===== src/rtl/cpu_pkg.sv =====
// cpu_pkg: constants and encodings shared by the operand-fetch stage and its
// register file.
//   DW    - datapath width (matches the ALU operand width)
//   NREG  - architectural register count
//   AW    - register address width
//   state_t - operand-fetch FSM encoding
//   shift_t - B-operand shift codes
package cpu_pkg;

  localparam int DW   = 16;
  localparam int NREG = 8;
  localparam int AW   = $clog2(NREG);

  typedef enum logic [1:0] {
    ST_IDLE   = 2'b00,
    ST_READ_A = 2'b01,
    ST_READ_B = 2'b10,
    ST_ISSUE  = 2'b11
  } state_t;

  typedef enum logic [1:0] {
    SH_NONE = 2'b00,
    SH_LSL  = 2'b01,
    SH_LSR  = 2'b10,
    SH_ASR  = 2'b11
  } shift_t;

endpackage


===== src/rtl/regfile8x16.sv =====
// regfile8x16: NREG x DW register file, async-reset clear, one synchronous
// write port and two combinational read ports.
//   clk, rst_n          - clock, async active-low reset (clears every entry)
//   we, waddr, wdata    - write port, committed on the rising edge
//   raddr_a / rdata_a   - read port A
//   raddr_b / rdata_b   - read port B
// A read that hits the address being written this cycle returns wdata, so a
// consumer latching on the same edge sees the new value (write-through).
module regfile8x16
  import cpu_pkg::*;
#(
  parameter int DW   = cpu_pkg::DW,
  parameter int NREG = cpu_pkg::NREG,
  parameter int AW   = $clog2(NREG)
) (
  input  logic          clk,
  input  logic          rst_n,
  input  logic          we,
  input  logic [AW-1:0] waddr,
  input  logic [DW-1:0] wdata,
  input  logic [AW-1:0] raddr_a,
  output logic [DW-1:0] rdata_a,
  input  logic [AW-1:0] raddr_b,
  output logic [DW-1:0] rdata_b
);

  logic [NREG-1:0][DW-1:0] mem;

  always_ff @(posedge clk or negedge rst_n) begin
    if (!rst_n) begin
      mem <= '0;
    end else if (we) begin
      mem[waddr] <= wdata;
    end
  end

  assign rdata_a = (we && (waddr == raddr_a)) ? wdata : mem[raddr_a];
  assign rdata_b = (we && (waddr == raddr_b)) ? wdata : mem[raddr_b];

endmodule


===== src/rtl/operand_fetch.sv =====
// operand_fetch: operand-fetch stage in front of the 16-bit ALU.
//   clk, rst_n                 - clock, async active-low reset
//   req_valid / req_ready      - instruction handshake (ready only in IDLE)
//   req_rn, req_rm, req_rd     - source A, source B, destination registers
//   req_shift, req_use_imm,
//   req_imm, req_aluop         - B-operand shaping and ALU op
//   out_valid / out_ready      - operand handshake toward the ALU
//   Ain, Bin, ALUop, out_rd    - operands, op and destination tag
//   wb_en, wb_addr, wb_data    - register-file write-back port
// Flow: IDLE accepts -> READ_A latches A -> READ_B latches (shifted) B or the
// immediate -> ISSUE holds outputs until out_ready.
module operand_fetch
  import cpu_pkg::*;
#(
  parameter int DW   = cpu_pkg::DW,
  parameter int NREG = cpu_pkg::NREG,
  parameter int AW   = $clog2(NREG)
) (
  input  logic          clk,
  input  logic          rst_n,
  input  logic          req_valid,
  output logic          req_ready,
  input  logic [AW-1:0] req_rn,
  input  logic [AW-1:0] req_rm,
  input  logic [AW-1:0] req_rd,
  input  logic [1:0]    req_shift,
  input  logic          req_use_imm,
  input  logic [DW-1:0] req_imm,
  input  logic [1:0]    req_aluop,
  output logic          out_valid,
  input  logic          out_ready,
  output logic [DW-1:0] Ain,
  output logic [DW-1:0] Bin,
  output logic [1:0]    ALUop,
  output logic [AW-1:0] out_rd,
  input  logic          wb_en,
  input  logic [AW-1:0] wb_addr,
  input  logic [DW-1:0] wb_data
);

  state_t        state_q, state_d;

  // Instruction fields captured on the accept edge; req_* is ignored after.
  logic [AW-1:0] h_rn, h_rm, h_rd;
  shift_t        h_shift;
  logic          h_use_imm;
  logic [DW-1:0] h_imm;
  logic [1:0]    h_aluop;

  logic [DW-1:0] rf_a, rf_b, b_shifted;

  regfile8x16 #(.DW(DW), .NREG(NREG), .AW(AW)) u_rf (
    .clk     (clk),
    .rst_n   (rst_n),
    .we      (wb_en),
    .waddr   (wb_addr),
    .wdata   (wb_data),
    .raddr_a (h_rn),
    .rdata_a (rf_a),
    .raddr_b (h_rm),
    .rdata_b (rf_b)
  );

  // FSM state register
  always_ff @(posedge clk or negedge rst_n) begin
    if (!rst_n) state_q <= ST_IDLE;
    else        state_q <= state_d;
  end

  // FSM next state and handshake outputs
  always_comb begin
    state_d   = state_q;
    req_ready = 1'b0;
    out_valid = 1'b0;
    unique case (state_q)
      ST_IDLE: begin
        req_ready = 1'b1;
        if (req_valid) state_d = ST_READ_A;
      end
      ST_READ_A: state_d = ST_READ_B;
      ST_READ_B: state_d = ST_ISSUE;
      ST_ISSUE: begin
        out_valid = 1'b1;
        if (out_ready) state_d = ST_IDLE;
      end
      default: state_d = ST_IDLE;
    endcase
  end

  // B-operand shifter; width-preserving, shifted-out bit dropped.
  always_comb begin
    b_shifted = rf_b;
    unique case (h_shift)
      SH_NONE: b_shifted = rf_b;
      SH_LSL:  b_shifted = {rf_b[DW-2:0], 1'b0};
      SH_LSR:  b_shifted = {1'b0, rf_b[DW-1:1]};
      SH_ASR:  b_shifted = {rf_b[DW-1], rf_b[DW-1:1]};
      default: b_shifted = rf_b;
    endcase
  end

  // Holding registers and output operands. Outputs only change in READ_A /
  // READ_B, so they are frozen throughout ISSUE regardless of write-back.
  always_ff @(posedge clk or negedge rst_n) begin
    if (!rst_n) begin
      h_rn      <= '0;
      h_rm      <= '0;
      h_rd      <= '0;
      h_shift   <= SH_NONE;
      h_use_imm <= 1'b0;
      h_imm     <= '0;
      h_aluop   <= '0;
      Ain       <= '0;
      Bin       <= '0;
      ALUop     <= '0;
      out_rd    <= '0;
    end else begin
      unique case (state_q)
        ST_IDLE: begin
          if (req_valid) begin
            h_rn      <= req_rn;
            h_rm      <= req_rm;
            h_rd      <= req_rd;
            h_shift   <= shift_t'(req_shift);
            h_use_imm <= req_use_imm;
            h_imm     <= req_imm;
            h_aluop   <= req_aluop;
          end
        end
        ST_READ_A: Ain <= rf_a;
        ST_READ_B: begin
          Bin    <= h_use_imm ? h_imm : b_shifted;
          ALUop  <= h_aluop;
          out_rd <= h_rd;
        end
        default: ;
      endcase
    end
  end

endmodule


===== config.mk =====
export PLATFORM = ihp-sg13g2
export DESIGN_NAME = operand_fetch
export DESIGN_NICKNAME = d
export VERILOG_FILES = /design/src/rtl/cpu_pkg.sv /design/src/rtl/regfile8x16.sv /design/src/rtl/operand_fetch.sv
export SDC_FILE = /design/constraint.sdc
export NUM_CORES = 1
export LEC_CHECK = 0
export BUFFER_PORTS_ARGS = -buffer_cell sg13g2_buf_2
export CAP_MARGIN = 20
export CORE_MARGIN = 22
export CORE_UTILIZATION = 45
export DETAILED_ROUTE_END_ITERATION = 16
export PLACE_DENSITY = 0.7
export SLEW_MARGIN = 5
export SYNTH_ARGS = -nofsm -noshare
export SYNTH_HDL_FRONTEND = slang
export SYNTH_HIERARCHICAL = 1
export SYNTH_SLANG_ARGS = --single-unit

===== constraint.sdc =====
create_clock -name clk -period 4.3 [get_ports clk]
set_input_delay 0.215 -clock clk [delete_from_list [all_inputs] [get_ports clk]]
set_output_delay 0.215 -clock clk [all_outputs]
set_load 0.1 [all_outputs]

* Yosys cells after proc, flatten, opt, wreduce, memory -nomap -nowiden *
Cells that the tools add are included.

operators by class
  shifts and indexed selects = 0
  multipliers = 0
  reduce and logical (&&, ||, !) cells = 7
  $lt $le $gt $ge = 4
  equality and inequality tests = 10
  multiplexer cells = 16
  add/subtract/negate cells = 0
  div/mod/pow operators = 0
  bitwise operators = 0

operators by type and width
  operator                                                           number
  bitwise mux 128 bit                                                1
  binary-select mux 16 bit (select 3 bit)                            2
  two-way mux 16 bit                                                 6
  one-hot mux 16 bit (4 select lines)                                1
  demux 16 bit (select 3 bit)                                        1
  less-than comparator 3 x 4 -> 1 bit, second input constant         3
  equality test 2 bit, second input constant                         4
  one-hot mux 2 bit (4 select lines)                                 1
  equality test 3 bit                                                2
  equality test 2 x 1 -> 1 bit, second input constant                2
  logical NOT 2 bit                                                  2
  two-way mux 2 bit                                                  2
  inequality test 2 bit, second input constant                       2
  AND reduction 2 bit                                                2
  greater-or-equal comparator 3 x 1 -> 1 bit, second input constant  1
  logical AND 1 bit                                                  3
  two-way mux 1 bit                                                  2

storage, ports and cells
  bits in read-only memories = 0
  latch bits = 0
  memories = 0
  flip-flop bits (word level) = 197
  output and inout port bits = 39
  input bits = 54
  RAM bits = 0

* Longest topological paths before layout *
Gate-level depths: netlist of the first run.

  word-level depth = 5
  gate-level depth with buffers = 10
  mapped depth without buffers = 7

* Hierarchy *
Netlist of the first run, hierarchy kept.

by module, submodules not included
  module         cells each  times used  area an instance (um^2)  seq. area each (um^2)
  regfile8x16    463         1           13265.1                  6270.6
  operand_fetch  269         1           5698.5                   3380.2

* Least setup slack after synthesis of the first run *
OpenSTA, ideal clock, no wires.

  path kind = register to register
  start = register h_rm[2]
  end = register Bin[15]
  required time = 4.179 ns
  path buffers = 2
  data arrival time = 1.241 ns
  period minus slack after synthesis = 1.361 ns
  stages on the path, launching flop included = 10
  path slack = 2.939 ns
  cell sequence = dfrbpq_1 -> buf_8 -> buf_8 -> mux4_1 -> mux2_1 -> mux2_1 -> mux2_1 -> a221oi_1 -> nor3_1 -> a21o_1

on the way
  word-level cells in the longest chain between the ends = 5
  elaborated cells on any way between the ends = 7
  those cells by class = eq/ne (1); mux (5); reduce/logical (1)

RTL lines
  item                                                                                   line                  RTL
  from (decl)                                                                            operand_fetch.sv:44   logic [AW-1:0] h_rn, h_rm, h_rd;
  from (signal assigned)                                                                 operand_fetch.sv:122  h_rm <= req_rm;
  binary-select mux 16 bit (select 3 bit) / equality test 3 bit (equally long branches)  regfile8x16.sv:38     assign rdata_b = (we && (waddr == raddr_b)) ? wdata : mem[raddr_b];
  two-way mux 16 bit (implied by the code) / logical AND 1 bit (equally long branches)   regfile8x16.sv:38
  two-way mux 16 bit (*)                                                                 regfile8x16.sv:38
  named net rf_b[15]                                                                     operand_fetch.sv:50   logic [DW-1:0] rf_a, rf_b, b_shifted;
  one-hot mux 16 bit (4 select lines) (*)                                                operand_fetch.sv:93   unique case (h_shift)
  two-way mux 16 bit (*)                                                                 operand_fetch.sv:132  Bin <= h_use_imm ? h_imm : b_shifted;
  to (signal assigned)                                                                   operand_fetch.sv:132
  to (decl)                                                                              operand_fetch.sv:33   output logic [DW-1:0] Bin,

Mark *: on every way through the listed nets, which the timed path passes. The rest lies on a longest branch. The select of a mux whose other input is x is not followed.
A chain may end at the register's enable or synchronous reset.

* Worst setup path after layout of the first run *
  start = register h_rm[2]
  end = register Bin[14]

The elaborated chain is that of the path after synthesis.

==> flow_summary.yaml, run 1 <==
pwr:
  switching_share: 0.293
  internal-power_mw: 5.89
  power_density_nw_per_um2: 393
  p_sw_mw: 2.45
  vdd_drop_max_v: 0.00275
  pwr-share-clk: 0.200
  p_comb_frac: 0.373
  sequentialPowerShare: 0.427
  p_leak_nw: 1460
layout:
  multi_input_area_um2: 8040
  fin_nets: 978
  area_growth_pct: 12.0
  regArea_um2: 9650
  drive_gt1_frac: 0.156
  layout.cells.non_filler: 927
  num-fill-cells: 2182
  antenna_cells: 0
detailed_routing:
  drc_errors: 0
  route.metal4.wl_um: 178
  drt_iter0_drc: 272
  ant_nets: 0
  drt_wl_total_um: 35300
  drtPass1Iterations: 6
  top_layer: "Metal4"
  wl_per_cell_um: 38.1
  vias_per_cell: 6.94
  route.vias.total: 6438
  wl_metal2_um: 18100
  wl_metal3_um: 17100
global_route:
  grt_max_degree: 17
  track_usage: 0.0755
  grt.overflow.total: 0
  grt_pass1_vias: 7100
  grt_first_pass_wirelength_um: 53100
  grt_antenna_before_repair: 0
floorplanning:
  io_pins: 93
  start_util: 0.453
  num_rows: 54
  coreArea_um2: 41800
  fp.dieW_um: 249
  tap-cell-count: 0
  die-height_um: 249
  dieArea_um2: 62100
yosys:
  synth_top_area_cell: "dfrbpq_1"
  syn-num-nets: 786
  synth_seq_area_share: 0.509
  ys_ff_latch: 197
  synth.most_common_cell: "mux2_1"
  synth_common_cells: "mux2_1 (245), dfrbpq_1 (197), mux4_1 (64)"
  syn_inst: 732
  ys_types: 26
  ys_warn_count: 4
  syn_avg_cell_area_um2: 25.9
  synth_area_um2: 19000
  synth_ff_type: "dfrbpq_1"
  synth.area.top_cells: "dfrbpq_1 (51%), mux2_1 (23%), mux4_1 (13%)"
  synth_top_area_share: 0.509
worst_hold_path:
  holdCritPathClass: "in -> reg"
cts:
  htreeDepth: 5
  cts_tree: "built"
  cts_setup_buffers: 0
  clock_sinks: 197
  cts_buffers: 49
  cts_root_buf: "buf_8"
  path_clk_slew_ns: 0.03
  cts_buffer_depth: 3
  clkLatencyLatePin_ns: 0.38
  holdBufCountCts: 12
  cts_resized: 0
sta:
  slew_viol_final: 0
  hold_viol: 0
  drv_fanout: 1
  finalClockSkew_ns: 0.00779
  period_needed_ns: 2.30
  post-route-period-util: 0.534
  fmax_mhz: 435
  setup_viol: 0
  rsz0062_at_grt: "false"
  worst_pin_slew_ns: 0.428
  relSlewSlack: 0.829
  final.setup.tns_ns: 0
worst_setup_path:
  startpoint: "h_rm[2]"
  worstPathArrival_ns: 2.54
  cp_cell_sequence: "buf_1 > buf_1 > buf_1 > mux4_1 > mux2_1 > mux2_1 > inv_1 > a21oi_1 > o21ai_1 > a22oi_1"
  crit_path_end_kind: "flop"
  crit_path_end: "Bin[14]"
  r2r_start: "h_rm[2]"
  worstSetupPathType: "reg -> reg"
  r2r_cells: 10
  worstPathMaxFanout: 8
  startpoint_type: "flop"
  r2r_setup_slack_ns: 2.00
  max_stage_delay_ns: 0.37
  r2r_end: "Bin[14]"
  cp_common_cell: "buf_1"
  critPathRequiredTime_ns: 4.55
  cpMaxStageDelayCell: "buf_1"
placement:
  hpwl_um: 26300
  gp_congestion: 0.514
  port_buffers: 92
  dp_cells: 860
outcome:
  status: "finished with violations"
  violations: "fanout limit"
flow_run:
  maxCapViolations: 0
## stage by stage
step | worst slack [ns] | total power [mW] | cell area (um2) | utilization | hold slack (ns)
after floorplan | 2.94 | 6.18 | 19000 | - | 0.290
after global placement | 2.02 | 6.65 | 19500 | 0.466 | 0.287
after detailed placement | 2.01 | 6.68 | 19500 | 0.466 | 0.290
after CTS | 1.97 | 8.37 | 21200 | 0.507 | 0.0000738
after global routing | 1.82 | 8.67 | 21200 | 0.508 | 0.000774
final | 2.00 | 8.34 | 21200 | 0.508 | 0.0343
## layer usage
| metal | up-vias | GRT usage |
|---|---|---|
| Metal1 | 3305 | - |
| Metal2 | 3095 | 0.179 |
| Metal3 | 38 | 0.128 |
| Metal4 | 0 | 0 |
| Metal5 | - | 0 |
## critical path, delay by kind of cell (launching register included)
family / cells / cell delay (ns)
buf+inv: 4 / 1.00
mux: 3 / 0.59
flops: 1 / 0.32
compound gates: 3 / 0.23
## power by group through the flow
stage,combinational (mW),sequential (mW),clock [mW]
floorplan,2.16,4.02,0
global placement,3.07,3.57,0
detailed placement,3.10,3.57,0
CTS,3.12,3.56,1.68
global route,3.31,3.61,1.76
finish,3.11,3.56,1.67
## final cells by class
cell class,instances,share of cell area
Clock buffer,49,0.0708
Clock inverter,5,0.00128
Inverter,28,0.00717
Multi-Input combinational cell,430,0.379
Sequential cell,197,0.454
Timing Repair Buffer,218,0.0879
## placed cells by master (no fill, tap or decap)
master / netlist / layout
mux2_1: 245 / 245
dfrbpq_1: 197 / 197
buf_1: 20 / 113
buf_2: 18 / 92
mux4_1: 64 / 64
a21oi_1: 41 / 41
inv_1: 28 / 33
buf_8: 27 / 33
nor2_1: 19 / 19
o21ai_1: 16 / 16
buf_16: 0 / 16
a22oi_1: 14 / 14
dlygate4sd3_1: 0 / 13
xnor2_1: 6 / 6
nand2b_1: 4 / 4
nor2b_1: 3 / 3
nand2_1: 2 / 2
a221oi_1: 2 / 2
nor3_1: 2 / 2
a21o_1: 2 / 2
nand2_2: 2 / 2
nand4_1: 2 / 2
or3_1: 2 / 2
and2_1: 1 / 1
nor2_2: 1 / 1
nand2b_2: 1 / 1
or2_1: 1 / 1
## cell families after synthesis
logic type | after synthesis | share of synthesized area
mux | 309 | 0.363
compound gates | 75 | 0.0381
flops | 197 | 0.509
xor+xnor | 6 | 0.00459
simple gates | 40 | 0.0183
buf+inv | 105 | 0.0671
## state kept, by name, summed over array words and instances, names as in the netlist
| signal | flops |
|---|---|
| u_rf/mem | 128 |
| Ain | 16 |
| Bin | 16 |
| h_imm | 16 |
| h_rd | 3 |
| h_rm | 3 |
| h_rn | 3 |
| out_rd | 3 |
| ALUop | 2 |
| h_aluop | 2 |
| h_shift | 2 |
| state_q | 2 |
| h_use_imm | 1 |
## worst min path at each step
stage                  from          to  cells after the start
2_1_floorplan     out_ready  state_q[1]                      1
3_3_place_gp         Bin[1]      Bin[1]                      2
3_5_place_dp         Bin[7]      Bin[7]                      2
4_1_cts        req_aluop[1]  h_aluop[1]                      2
5_1_grt          req_imm[5]    h_imm[5]                      2
6_report         req_imm[7]    h_imm[7]                      2
(Power assumes the default switching activity.)
==> run 2: changes to the inputs <==
--- a/config.mk
+++ b/config.mk
@@ -10,7 +10,7 @@
 export CORE_MARGIN = 22
 export CORE_UTILIZATION = 45
 export DETAILED_ROUTE_END_ITERATION = 16
-export PLACE_DENSITY = 0.7
+export PLACE_DENSITY = 0.73
 export SLEW_MARGIN = 5
 export SYNTH_ARGS = -nofsm -noshare
 export SYNTH_HDL_FRONTEND = slang
==> constraint.sdc (replaced) <==
create_clock -name clk -period 2 [get_ports clk]
set_input_delay 0.1 -clock clk [delete_from_list [all_inputs] [get_ports clk]]
set_output_delay 0.1 -clock clk [all_outputs]
set_load 0.1 [all_outputs]
==> flow_summary.yaml, run 2 (synthesis gave the netlist of run 1 again) <==
outcome:
  status: "finished with violations"
  violations: "fanout limit"
sta:
  rsz0062_at_grt: "false"
  period_needed_ns: 1.69
  drv_fanout: 1
  fin_ws_ns: 0.308
  finalClockSkew_ns: 0.00800
  hold_viol: 0
  fmax_mhz: 591
  relSlewSlack: 0.822
  final.setup.tns_ns: 0
  post-route-period-util: 0.846
  slew_viol_final: 0
  setup_viol: 0
  worst_pin_slew_ns: 0.446
cts:
  cts_buffers: 49
  clock_sinks: 197
  cts_buffer_depth: 3
  path_clk_slew_ns: 0.03
  htreeDepth: 5
  clkLatencyLatePin_ns: 0.38
  cts_root_buf: "buf_8"
  cts_tree: "built"
  cts_resized: 0
floorplanning:
  tap-cell-count: 0
  fp.dieW_um: 249
  coreArea_um2: 41800
  num_rows: 54
  io_pins: 93
  die-height_um: 249
  dieArea_um2: 62100
  start_util: 0.453
worst_setup_path:
  worstPathArrival_ns: 1.94
  startpoint: "h_rm[0]"
  max_stage_delay_ns: 0.29
  path_delay_family: "multiplexers"
  critical_path_depth: 9
  worstSetupPathType: "reg -> reg"
  critPathRequiredTime_ns: 2.25
  worstPathMaxFanout: 8
  cp_cell_sequence: "buf_2 > buf_1 > mux4_1 > mux2_1 > mux2_1 > nor2_1 > a21oi_1 > o21ai_1 > a22oi_1"
  crit_path_end: "Bin[5]"
  r2r_cells: 9
  crit_path_end_kind: "flop"
  cpMaxStageDelayCell: "dfrbpq_1"
  startpoint_type: "flop"
  r2r_start: "h_rm[0]"
  r2r_end: "Bin[5]"
  cp_common_cell: "mux2_1"
  r2r_setup_slack_ns: 0.31
  crit_buf_inv: 2
worst_hold_path:
  holdCritPathClass: "in -> async"
detailed_routing:
  wl_metal2_um: 19600
  wl_metal3_um: 16100
  ant_nets: 0
  drc_errors: 0
  drtPass1Iterations: 4
  vias_per_cell: 6.94
  wl_per_cell_um: 38.2
  drt_iter0_drc: 253
  drt_wl_total_um: 36700
  route.vias.total: 6681
  route.metal4.wl_um: 998
  top_layer: "Metal4"
layout:
  multi_input_area_um2: 8040
  largest_reg_flops: 128
  fin_nets: 1014
  antenna_cells: 0
  layout.cells.non_filler: 963
  regArea_um2: 9650
  num-fill-cells: 2112
  layout_commonest_cell: "mux2_1"
  final_cell_mix: "mux2_1 (245), dfrbpq_1 (197), buf_2 (107)"
  drive_gt1_frac: 0.170
  area_growth_pct: 14.8
  regMostFlops: "u_rf/mem"
global_route:
  track_usage: 0.0787
  grt.overflow.total: 0
  grt_first_pass_wirelength_um: 55600
  grt_pass1_vias: 7177
  grt_max_degree: 17
  grt_antenna_before_repair: 0
placement:
  port_buffers: 92
  place_ws_ns: 0.306
  gp_congestion: 0.500
  dp_cells: 872
  hpwl_um: 27400
pwr:
  vdd_drop_max_v: 0.00835
  power_density_nw_per_um2: 829
  power_mw: 18.1
  p_leak_nw: 1440
flow_run:
  maxCapViolations: 0
run 2: worst register-to-register path: stages (launching register included):
cell	delay [ns]
dfrbpq_1	0.29
buf_2	0.22
buf_1	0.22
mux4_1	0.19
mux2_1	0.13
mux2_1	0.18
nor2_1	0.08
a21oi_1	0.05
o21ai_1	0.12
a22oi_1	0.09
run 2: cell type report:
type                            count  share of cell area
Sequential cell                   197               0.443
Multi-Input combinational cell    430               0.369
Timing Repair Buffer              254               0.110
Clock buffer                       49              0.0691
Inverter                           28             0.00700
Clock inverter                      5             0.00125
run 2: worst min-delay path by stage:
stage | startpoint | to | slack (ns) | cells after the start
6_report | rst_n | u_rf/mem[126] | 0.02 | 1
5_1_grt | wb_data[11] | Ain[11] | 0.004 | 3
4_1_cts | wb_data[10] | Ain[10] | 0.003 | 3
3_5_place_dp | out_ready | state_q[1] | 0.25 | 2
3_3_place_gp | out_ready | state_q[1] | 0.25 | 2
2_1_floorplan | out_ready | state_q[1] | 0.17 | 1
run 2: repair_timing:
action / 4_1_cts / 5_1_grt
hold buffers: 36 / 1
hold endpoints to repair: 46 / 1
setup buffers: 0 / 0
run 2: per-layer routing:
layer / global-route usage / vias up
Metal5: 0 / -
Metal4: 0.00149 / 0
Metal3: 0.123 / 98
Metal2: 0.199 / 3198
Metal1: - / 3385
run 2: metrics by stage:
stage | utilization | hold slack [ns] | area [um2]
6_report | 0.521 | 0.0159 | 21800
5_1_grt | 0.521 | 0.00415 | 21800
4_1_cts | 0.520 | 0.00262 | 21800
3_5_place_dp | 0.470 | 0.250 | 19600
3_3_place_gp | 0.470 | 0.250 | 19600
2_1_floorplan | - | 0.175 | 19000
run 2: where the power goes:
group / switching (mW) / internal (mW) / total, mW
combinational: 3.48 / 3.35 / 6.83
sequential: 0.632 / 7.00 / 7.63
clock: 1.22 / 2.38 / 3.60
total: 5.33 / 12.7 / 18.1
==> run 3: changes to the inputs <==
--- a/config.mk
+++ b/config.mk
@@ -5,12 +5,13 @@
 export SDC_FILE = /design/constraint.sdc
 export NUM_CORES = 1
 export LEC_CHECK = 0
+export ABC_AREA = 1
 export BUFFER_PORTS_ARGS = -buffer_cell sg13g2_buf_2
 export CAP_MARGIN = 20
 export CORE_MARGIN = 22
 export CORE_UTILIZATION = 45
 export DETAILED_ROUTE_END_ITERATION = 16
-export PLACE_DENSITY = 0.73
+export PLACE_DENSITY = 0.7
 export SLEW_MARGIN = 5
 export SYNTH_ARGS = -nofsm -noshare
 export SYNTH_HDL_FRONTEND = slang
==> constraint.sdc (replaced) <==
create_clock -name clk -period 1.69 [get_ports clk]
set_input_delay 0.0845 -clock clk [delete_from_list [all_inputs] [get_ports clk]]
set_output_delay 0.0845 -clock clk [all_outputs]
set_load 0.1 [all_outputs]
==> flow_summary.yaml, run 3 <==
sta:
  rsz0062_at_grt: "false"
  final.setup.tns_ns: 0
  period_needed_ns: 1.57
  hold_ws_ns: 0.0876
  slew_viol_final: 0
  worst_pin_slew_ns: 0.361
  drv_fanout: 1
  relSlewSlack: 0.856
  post-route-period-util: 0.931
  fmax_mhz: 635
  hold_viol: 0
  setup_viol: 0
  finalClockSkew_ns: 0.00685
detailed_routing:
  wl_per_cell_um: 27.1
  route.vias.total: 11300
  drc_errors: 0
  drt_iter0_drc: 730
  drt_wl_total_um: 49100
  ant_nets: 0
  vias_per_cell: 6.21
  drtPass1Iterations: 5
cts:
  cts_tree: "built"
  clock_sinks: 197
  htreeDepth: 5
  cts_buffers: 49
  path_clk_slew_ns: 0.03
  cts_buffer_depth: 3
  cts_root_buf: "buf_8"
  clkLatencyLatePin_ns: 0.37
floorplanning:
  fp.dieW_um: 260
  start_util: 0.452
  num_rows: 57
  die-height_um: 260
  tap-cell-count: 0
  io_pins: 93
  coreArea_um2: 46500
  dieArea_um2: 67700
global_route:
  grt_antenna_before_repair: 0
  grt_first_pass_wirelength_um: 75900
  track_usage: 0.0949
  grt_max_degree: 17
  grt.overflow.total: 0
  grt_pass1_vias: 11100
pwr:
  power_density_nw_per_um2: 892
  vdd_drop_max_v: 0.0370
  p_leak_nw: 1540
placement:
  gp_congestion: 0.516
  port_buffers: 92
  hpwl_um: 37500
worst_setup_path:
  startpoint_type: "flop"
  worstPathArrival_ns: 1.83
  worstSetupPathType: "reg -> reg"
  worstPathMaxFanout: 7
  crit_path_end_kind: "flop"
  critPathRequiredTime_ns: 1.94
layout:
  antenna_cells: 0
  final_cell_mix: "nand2_1 (490), nand3_1 (221), dfrbpq_1 (197)"
  regMostFlops: "u_rf/mem"
  drive_gt1_frac: 0.119
  fin_nets: 1865
  layout_commonest_cell: "nand2_1"
  largest_reg_flops: 128
  area_growth_pct: 15.7
yosys:
  synth_top_area_cell: "dfrbpq_1"
  syn_inst: 1525
  synth_top_area_share: 0.459
  ys_types: 23
  syn-num-nets: 1579
  ys_ff_latch: 197
  ys_warn_count: 4
  synth.most_common_cell: "nand2_1"
  synth_ff_type: "dfrbpq_1"
  synth_seq_area_share: 0.459
  synth_common_cells: "nand2_1 (490), nand3_1 (221), dfrbpq_1 (197)"
  syn_avg_cell_area_um2: 13.8
  synth_area_um2: 21000
  synth.area.top_cells: "dfrbpq_1 (46%), nand2_1 (17%), nand3_1 (9.5%)"
outcome:
  status: "finished with violations"
  violations: "fanout limit"
worst_hold_path:
  holdCritPathClass: "in -> reg"
flow_run:
  maxCapViolations: 0
==> run 3: through the flow <==
step / instance area, um2 / worst slack (ns) / cells / util / power, mW
3_5_place_dp: 22000 / 0.174 / 1710 / 0.473 / 17.2
6_report: 24400 / 0.116 / 1814 / 0.523 / 21.7
3_3_place_gp: 22000 / 0.211 / 1710 / 0.473 / 17.0
2_1_floorplan: 21000 / 0.542 / 1525 / - / 15.2
4_1_cts: 24400 / 0.154 / 1814 / 0.523 / 21.6
5_1_grt: 24400 / 0.00290 / 1814 / 0.523 / 22.8
==> run 3: routing by layer <==
metal	vias to the layer above	track usage	routed length [um]
Metal5	-	0	64
Metal2	5238	0.235	24400
Metal4	8	0.00499	3010
Metal1	5566	-	-
Metal3	448	0.149	21600
==> run 3: what timing repair did <==
action,in CTS,in global routing
resized for setup,0,1
hold buffers,50,0
setup buffers,0,0
hold endpoints to repair,49,0
setup endpoints to repair,0,1
==> run 3: where the power goes <==
| part | switching, mW | internal [mW] |
|---|---|---|
| clock network | 1.48 | 2.82 |
| logic | 5.87 | 2.88 |
| registers | 0.535 | 8.14 |
| total | 7.89 | 13.8 |
==> run 3: worst paths after layout <==
check / startpoint / endpoint / slack [ns] / cells past startpoint
setup / recovery: h_rm[0] / Bin[11] / 0.12 / 12
hold / removal: wb_en / u_rf/mem[1] / 0.09 / 5
setup reg to reg: h_rm[0] / Bin[11] / 0.12 / 12
hold reg to reg: u_rf/mem[21] / u_rf/mem[21] / 0.29 / 2
max in group asynchronous: rst_n / u_rf/mem[111] / 0.73 / 5
min in group asynchronous: rst_n / h_imm[1] / 0.31 / 2
==> run 3: worst max-delay path, stage by stage (launching register included) <==
cell and delay [ns]:
dfrbpq_1 0.24, buf_1 0.19, buf_1 0.19, buf_1 0.12
nor2b_1 0.13, nand2_1 0.06, nand3_1 0.05, nand3_1 0.11
nand2_1 0.11, nand3_1 0.10, nand3_1 0.07, nand2_1 0.05
nand2_1 0.03
==> run 3: kinds of logic (layout without fill, tap and decap cells) <==
group	count (synthesis)	count (layout)	synth area share
buffers and inverters	261	550	0.109
AOI/OAI and AO/OA	181	181	0.0782
DFF	197	197	0.459
and+or+nand+nor	850	850	0.324
xor gates and xnor gates	4	4	0.00276
muxes	32	32	0.0276
==> run 3: final cells by class <==
cell class / instances / area, um2
Sequential cell: 197 / 9650
Multi-Input combinational cell: 1067 / 9090
Clock buffer: 49 / 1500
Clock inverter: 5 / 27.2
Timing Repair Buffer: 337 / 3170
Inverter: 159 / 909
Fill cell: 2645 / 22200
